### src/rtl/seg_text_writer.sv
// Seven-segment text buffer: accepts ASCII characters one at a time and
// maintains a 64-slot bitmap line with backspace, clear and scrolling.
module seg_text_writer (
    input  logic         clk,
    input  logic         rst,
    input  logic         char_valid,
    input  logic [7:0]   char_code,
    output logic         char_ready,
    output logic [447:0] num,
    output logic [6:0]   count,
    output logic         updated,
    output logic         err
);

    typedef enum logic [1:0] {IDLE, DECODE, COMMIT} state_t;
    typedef enum logic [1:0] {CLS_PRINT, CLS_UNK, CLS_BS, CLS_CLR} cls_t;

    state_t     state;
    logic [7:0] code_q;
    logic [6:0] bm_q;
    cls_t       cls_q;

    logic [7:0] up;
    logic [6:0] dec_bm;
    cls_t       dec_cls;
    logic [5:0] slot;
    logic [8:0] base;

    // Letters are matched case-insensitively by folding lowercase to upper.
    always_comb begin
        up      = char_fold(code_q);
        dec_bm  = 7'h00;
        dec_cls = CLS_PRINT;
        case (up)
            8'h30:   dec_bm = 7'h3F;
            8'h31:   dec_bm = 7'h06;
            8'h32:   dec_bm = 7'h5B;
            8'h33:   dec_bm = 7'h4F;
            8'h34:   dec_bm = 7'h66;
            8'h35:   dec_bm = 7'h6D;
            8'h36:   dec_bm = 7'h7D;
            8'h37:   dec_bm = 7'h07;
            8'h38:   dec_bm = 7'h7F;
            8'h39:   dec_bm = 7'h6F;
            8'h41:   dec_bm = 7'h77;
            8'h42:   dec_bm = 7'h7C;
            8'h43:   dec_bm = 7'h39;
            8'h44:   dec_bm = 7'h5E;
            8'h45:   dec_bm = 7'h79;
            8'h46:   dec_bm = 7'h71;
            8'h48:   dec_bm = 7'h76;
            8'h4C:   dec_bm = 7'h38;
            8'h50:   dec_bm = 7'h73;
            8'h55:   dec_bm = 7'h3E;
            8'h20:   dec_bm = 7'h00;
            8'h2D:   dec_bm = 7'h40;
            8'h5F:   dec_bm = 7'h08;
            8'h08:   dec_cls = CLS_BS;
            8'h0C:   dec_cls = CLS_CLR;
            default: dec_cls = CLS_UNK;
        endcase
    end

    function automatic logic [7:0] char_fold(input logic [7:0] c);
        if (c >= 8'h61 && c <= 8'h7A)
            return c & 8'hDF;
        return c;
    endfunction

    // Backspace targets the last occupied slot; print targets the next free one.
    always_comb begin
        slot = (cls_q == CLS_BS) ? 6'(count - 7'd1) : count[5:0];
        base = 9'(slot) * 9'd7;
    end

    always_ff @(posedge clk or posedge rst) begin
        if (rst) begin
            state      <= IDLE;
            code_q     <= 8'h00;
            bm_q       <= 7'h00;
            cls_q      <= CLS_PRINT;
            num        <= '0;
            count      <= 7'd0;
            char_ready <= 1'b1;
            updated    <= 1'b0;
            err        <= 1'b0;
        end else begin
            updated <= 1'b0;
            err     <= 1'b0;
            case (state)
                IDLE: begin
                    if (char_valid) begin
                        code_q     <= char_code;
                        char_ready <= 1'b0;
                        state      <= DECODE;
                    end
                end
                DECODE: begin
                    bm_q  <= dec_bm;
                    cls_q <= dec_cls;
                    state <= COMMIT;
                end
                COMMIT: begin
                    state      <= IDLE;
                    char_ready <= 1'b1;
                    case (cls_q)
                        CLS_PRINT, CLS_UNK: begin
                            if (count == 7'd64) begin
                                num <= {bm_q, num[447:7]};
                            end else begin
                                num[base +: 7] <= bm_q;
                                count          <= count + 7'd1;
                            end
                            updated <= 1'b1;
                            err     <= (cls_q == CLS_UNK);
                        end
                        CLS_BS: begin
                            if (count == 7'd0) begin
                                err <= 1'b1;
                            end else begin
                                num[base +: 7] <= 7'h00;
                                count          <= count - 7'd1;
                                updated        <= 1'b1;
                            end
                        end
                        default: begin
                            num     <= '0;
                            count   <= 7'd0;
                            updated <= 1'b1;
                        end
                    endcase
                end
                default: state <= IDLE;
            endcase
        end
    end

endmodule

### config.mk
export PLATFORM = asap7
export DESIGN_NAME = seg_text_writer
export DESIGN_NICKNAME = d
export VERILOG_FILES = /design/src/rtl/seg_text_writer.sv
export SDC_FILE = /design/constraint.sdc
export NUM_CORES = 2
export LEC_CHECK = 0
export ABC_CLOCK_PERIOD_IN_PS = 1640
export BUFFER_PORTS_ARGS = -buffer_cell BUFx2_ASAP7_75t_R
export CORE_MARGIN = 0.5
export CORE_UTILIZATION = 54
export CORNER = TC
export DETAILED_ROUTE_END_ITERATION = 16
export PLACE_DENSITY = 0.91
export SYNTH_ARGS = -nofsm -noshare
export SYNTH_HDL_FRONTEND = slang
export SYNTH_SLANG_ARGS = --single-unit
### constraint.sdc
# times in ps, capacitances in fF
create_clock -name clk -period 1640 [get_ports clk]
set_input_delay 0 -clock clk [delete_from_list [all_inputs] [get_ports clk]]
set_output_delay 0 -clock clk [all_outputs]
set_load 1 [all_outputs]
### Yosys cells after proc, flatten, opt, wreduce, memory -nomap -nowiden

Cells that the tools add are included.

| operators by class | value |
|---|---|
| add/subtract/negate cells | 3 |
| $mul | 1 |
| order comparisons | 2 |
| equal/unequal tests | 33 |
| shift-type cells | 3 |
| muxes and demuxes | 24 |
| reduce and logical (&&, ||, !) cells | 11 |

Operator list:

| operator | number |
|---|---|
| bitwise mux 448 bit | 2 |
| 2-to-1 mux 448 bit | 2 |
| one-hot mux 448 bit (2 select lines) | 1 |
| variable shift 7 x 11 -> 448 bit (first input constant) | 1 |
| indexed part select 7 x 11 -> 448 bit | 1 |
| indexed part select 7 x 11 -> 448 bit (first input constant) | 1 |
| one-hot mux 7 bit (22 select lines) | 1 |
| equality test 8 x 6 -> 1 bit (second input constant) | 12 |
| equality test 8 x 7 -> 1 bit (second input constant) | 11 |
| OR reduction 23 bit | 1 |
| equality test 8 x 4 -> 1 bit (second input constant) | 2 |
| 2-to-1 mux 8 bit | 2 |
| 2-to-1 mux 7 bit | 2 |
| one-hot mux 7 bit (2 select lines) | 1 |
| negation 9 -> 11 bit | 1 |
| multiplier 6 x 3 -> 9 bit (second input constant) | 1 |
| greater-or-equal comparator 8 x 7 -> 1 bit (second input constant) | 1 |
| less-or-equal comparator 8 x 7 -> 1 bit (second input constant) | 1 |
| adder 7 x 1 -> 7 bit (second input constant) | 1 |
| equality test 7 bit (second input constant) | 1 |
| logical NOT 7 bit | 1 |
| 2-to-1 mux 1 bit | 7 |
| subtractor 7 x 1 -> 7 bit (second input constant) | 1 |
| 2-to-1 mux 6 bit | 1 |
| 13 further kinds | 21 |

| storage, ports and cells | value |
|---|---|
| flip-flop bits (word level) | 477 |
| bits of input ports | 11 |
| output and inout bits | 458 |
| word-level logic and storage cells | 86 |

### Depth between registers and ports, before layout

| logic depth | value |
|---|---|
| depth in word-level cells | 8 |
| mapped depth | 10 |
| mapped depth without buffers | 7 |

### Worst setup path before layout

Ideal clock, no wire load.

| timing path | value |
|---|---|
| path type | register -> register |
| start point | register count[1] |
| end point | register num[68] |
| data arrival time | 331.2 ps |
| path slack | 1281.2 ps |
| stages on the path, launching flop included | 9 |
| path buffers | 2 |
| cell sequence | DFFASRHQNx1 -> BUFx6f -> AND2x2 -> AND5x1 -> OR5x2 -> AND4x1 -> BUFx3 -> OR4x1 -> NAND3x1 |

| on the way | value |
|---|---|
| word-level cells in the longest chain between the ends | 8 |

Ends and longest elaborated chain:

| item | RTL line | RTL |
|---|---|---|
| start: declaration | 10 | `output logic [6:0] count,` |
| start signal: assignment | 112 | `count <= count + 7'd1;` |
| start signal: assignment | 122 | `count <= count - 7'd1;` |
| subtractor 7 x 1 -> 7 bit | n/a |  |
| 2-to-1 mux 6 bit | 72 | `slot = (cls_q == CLS_BS) ? 6'(count - 7'd1) : count[5:0];` |
| multiplier 6 x 3 -> 9 bit | 73 | `base = 9'(slot) * 9'd7;` |
| negation 9 -> 11 bit | 111, 121 |  |
| indexed part select 7 x 11 -> 448 bit, or another cell as far along | 121 | `num[base +: 7] <= 7'h00;` |
| bitwise mux 448 bit, on equally long branches | 121, 111 |  |
| 2-to-1 mux 448 bit, on equally long branches | 118, 108 |  |
| one-hot mux 448 bit (2 select lines) | 106 | `case (cls_q)` |
| end signal: assignment | 109 | `num <= {bm_q, num[447:7]};` |
| end signal: indexed assignment | 111 | `num[base +: 7] <= bm_q;` |
| end: declaration | 9 | `output logic [447:0] num,` |

Several ways; a longest one is shown, not always the timed one. The select of a mux whose other input is x is not followed.
A chain may end at the register's enable or synchronous reset.

### Worst setup path in the final report

| timing path | value |
|---|---|
| start point | register count[4] |
| end point | register num[85] |

Same word-level chain as after synthesis.

==> results.cfg <==
[place]
portBuffers = 468
dp.cells = 4575
hpwl_mm = 11.5
placed_area_um2 = 517
gp_congestion = 0.661

[route]
vias_per_cell = 9.77
wirelength_m2_mm = 3.84
wl_m4_mm = 4.23
wl_m3_mm = 7.87
routed_wl_mm = 17.1
top_layer = M7
drt_iter0_markers = 2190
post_drt_wl_per_cell_um = 3.65
ant_nets = 0
remaining_drc_errors = 0
dr.pass1.iters = 7
num_vias = 45704

[critical_path]
crit_fanout = 88
crit_arrival_ps = 895
worstSetupStartpointType = flip-flop
crit_type = reg -> reg
cp.required_ps = 1719
cp-end-kind = flip-flop

[synthesis]
ys_warn_count = 1
syn_area_per_cell_um2 = 0.130
ys.flop_type = DFFASRHQNx1
async_flop_share_pct = 100
syn_area_um2 = 478
synth-seq-cells = 477
ys_seq_area_share_pct = 37.8
netlist_instances = 3682
synth.distinct_cells = 46

[layout]
final_layout_size_suffix_gt1_share_pct = 28.6
nets = 4392
stdcell_area_um2 = 533
final_cells = 4676
final_common_cell = BUFx2
n_antenna_cell = 0
areaGrowthSynthToFinish_pct = 11.6
final_cell_mix = BUFx2 (523), AO21x1 (497), INVx1 (480)
fin_util_pct = 60.4

[sta]
hold_viol_final = 6
post-route-min-period_ps = 816
worst_hold_slack_ps = -4.72
rsz0062_at_grt = false
skew_ps = 14.0
worstMarginPinSlew_ps = 392
fin_tns_setup_ps = 0
clock.fmax_ghz = 1.23
slew_headroom_pct = -22.6
fin_crit_sh_pct = 49.8
finalMaxSlewViolations = 207
setup_viol = 0

[die]
start_util_pct = 54.2
die_h_um = 30.7
die_x_um = 30.7
core_region_area_um2 = 882
num_io_pins = 469
rows = 110
dieArea_um2 = 945

[global_route]
overflow = 0
grt_pass1_vias = 37124
track_usage_pct = 20.7
grt_pass1_wl_mm = 23.7
grt_max_degree = 230

[clocking]
cts_root_buf = BUFx8
numCtsBuffers = 27
clk_pin_slew_ps = 18
postCtsSetupBuffers = 0
cts_tree = built
postCtsHoldBufs = 49
h-tree-depth = 1
clk_latency_ps = 107
clk_path_buf_depth = 3
clock-sinks = 477

[pwr]
switching_share_pct = 42.9
power.total_w = 0.00107
combPwrFrac_pct = 39.0
p_leak_nw = 476
netSwitchingPower_w = 0.000458
p_clk_share_pct = 24.4
intPower_w = 0.000610
powerDensity_nw_per_um2 = 2000
ir_drop_mv = 1.44
p_seq_share_pct = 36.7

[min_path]
min_path_type = in -> async

[run_status]
violations = negative hold slack, max-capacitance violations, max-slew violations
outcome = finished with violations

[job]
maxCapViolations = 1
power by group through the flow:
stage	clock [W]	combinational [W]	sequential [W]
CTS	0.000254	0.000402	0.000389
global placement	0	0.000394	0.000394
finish	0.000260	0.000416	0.000392
detailed placement	0	0.000398	0.000395
floorplan	0	0.000315	0.000367
global route	0.000264	0.000423	0.000393
logic make-up after synthesis:
| logic type | share of synthesized area (%) |
|---|---|
| other | 0.00915 |
| DFF | 37.8 |
| and+or+nand+nor | 15.0 |
| xor gates and xnor gates | 0.201 |
| AOI/OAI and AO/OA | 36.7 |
| buffers and inverters | 10.3 |
worst max-delay path, stage by stage, from the launching register on:
cell         delay (ps)
DFFASRHQNx1         147
AND2x2               78
AND3x1               39
BUFx10               36
BUFx24               61
NAND2x2              79
BUFx3                69
OA21x2               59
AO32x1               26
AO221x1              23
metal layers:
| layer | track usage (%) | vias up |
|---|---|---|
| M1 | - | 14332 |
| M2 | 43.6 | 23077 |
| M3 | 40.3 | 7125 |
| M4 | 11.8 | 1090 |
| M5 | 6.22 | 78 |
| M6 | 0.386 | 2 |
| M7 | 0.0534 | - |
area by class of cell:
class	count	area [um2]
clock buffer	43	10.4
timing repair buffer	552	43.1
inverter	487	21.6
multi-input combinational	2359	248
tap	276	8.05
sequential	477	181
fill	4332	349
clock inverter	5	0.408
tie	477	20.9
per-stage QoR:
step	hold WS (ps)	setup slack [ps]
global route	1.10	834
finish	-4.72	824
global placement	27.6	953
CTS	0.721	950
detailed placement	27.6	940
floorplan	10.7	733
synthesized netlist by cell type (2+ instances only):
cell type	instances	area, um2
AO222x2	10	1.75
AO211x2	14	3.27
OR2x2	18	1.57
OA21x2	342	34.9
NAND2x1	164	14.3
AOI211x1	13	2.27
AND3x1	111	9.71
AO21x1	497	43.5
OA211x2	99	11.5
OA31x2	8	1.75
XNOR2x2	5	0.802
BUFx3	42	3.67
OR3x1	193	16.9
INVx1	483	21.1
AOI221x1	3	0.612
NAND2x2	3	0.437
BUFx2	300	21.9
OA22x2	3	0.437
AO22x1	23	3.02
BUFx6f	9	1.31
OR5x1	5	0.583
BUFx4f	7	0.816
NOR2x1	22	1.92
AND4x1	67	6.84
OA33x2	3	0.437
INVx2	3	0.175
NAND3x1	4	0.642
AO221x1	140	20.4
AO31x2	2	0.467
AND5x1	8	0.933
DFFASRHQNx1	477	181
AOI22x1	6	0.875
OR4x1	53	5.41
OA222x2	2	0.350
AO32x1	214	25.0
AND2x2	139	12.2
AOI21x1	30	3.50
OAI21x1	42	4.90
OAI22x1	111	16.2
state kept, by name, summed over array words and instances (netlist names), 2 cells and up:
name,flops
cls_q,2
count,7
bm_q,7
num,448
state,2
code_q,8
path summary, 6_finish.rpt:
| check | start | endpoint | slack (ps) | depth (start not counted) |
|---|---|---|---|---|
| min | rst | num[185] | -5 | 7 |
| min in group clk | char_code[2] | code_q[2] | 2 | 7 |
| max in group asynchronous | rst | num[266] | 1376 | 8 |
| max | count[4] | num[85] | 824 | 9 |
| max reg2reg | count[4] | num[85] | 824 | 9 |
| min reg2reg | num[447] | num[447] | 57 | 1 |
Note: power is estimated with default switching activity, not from simulation.
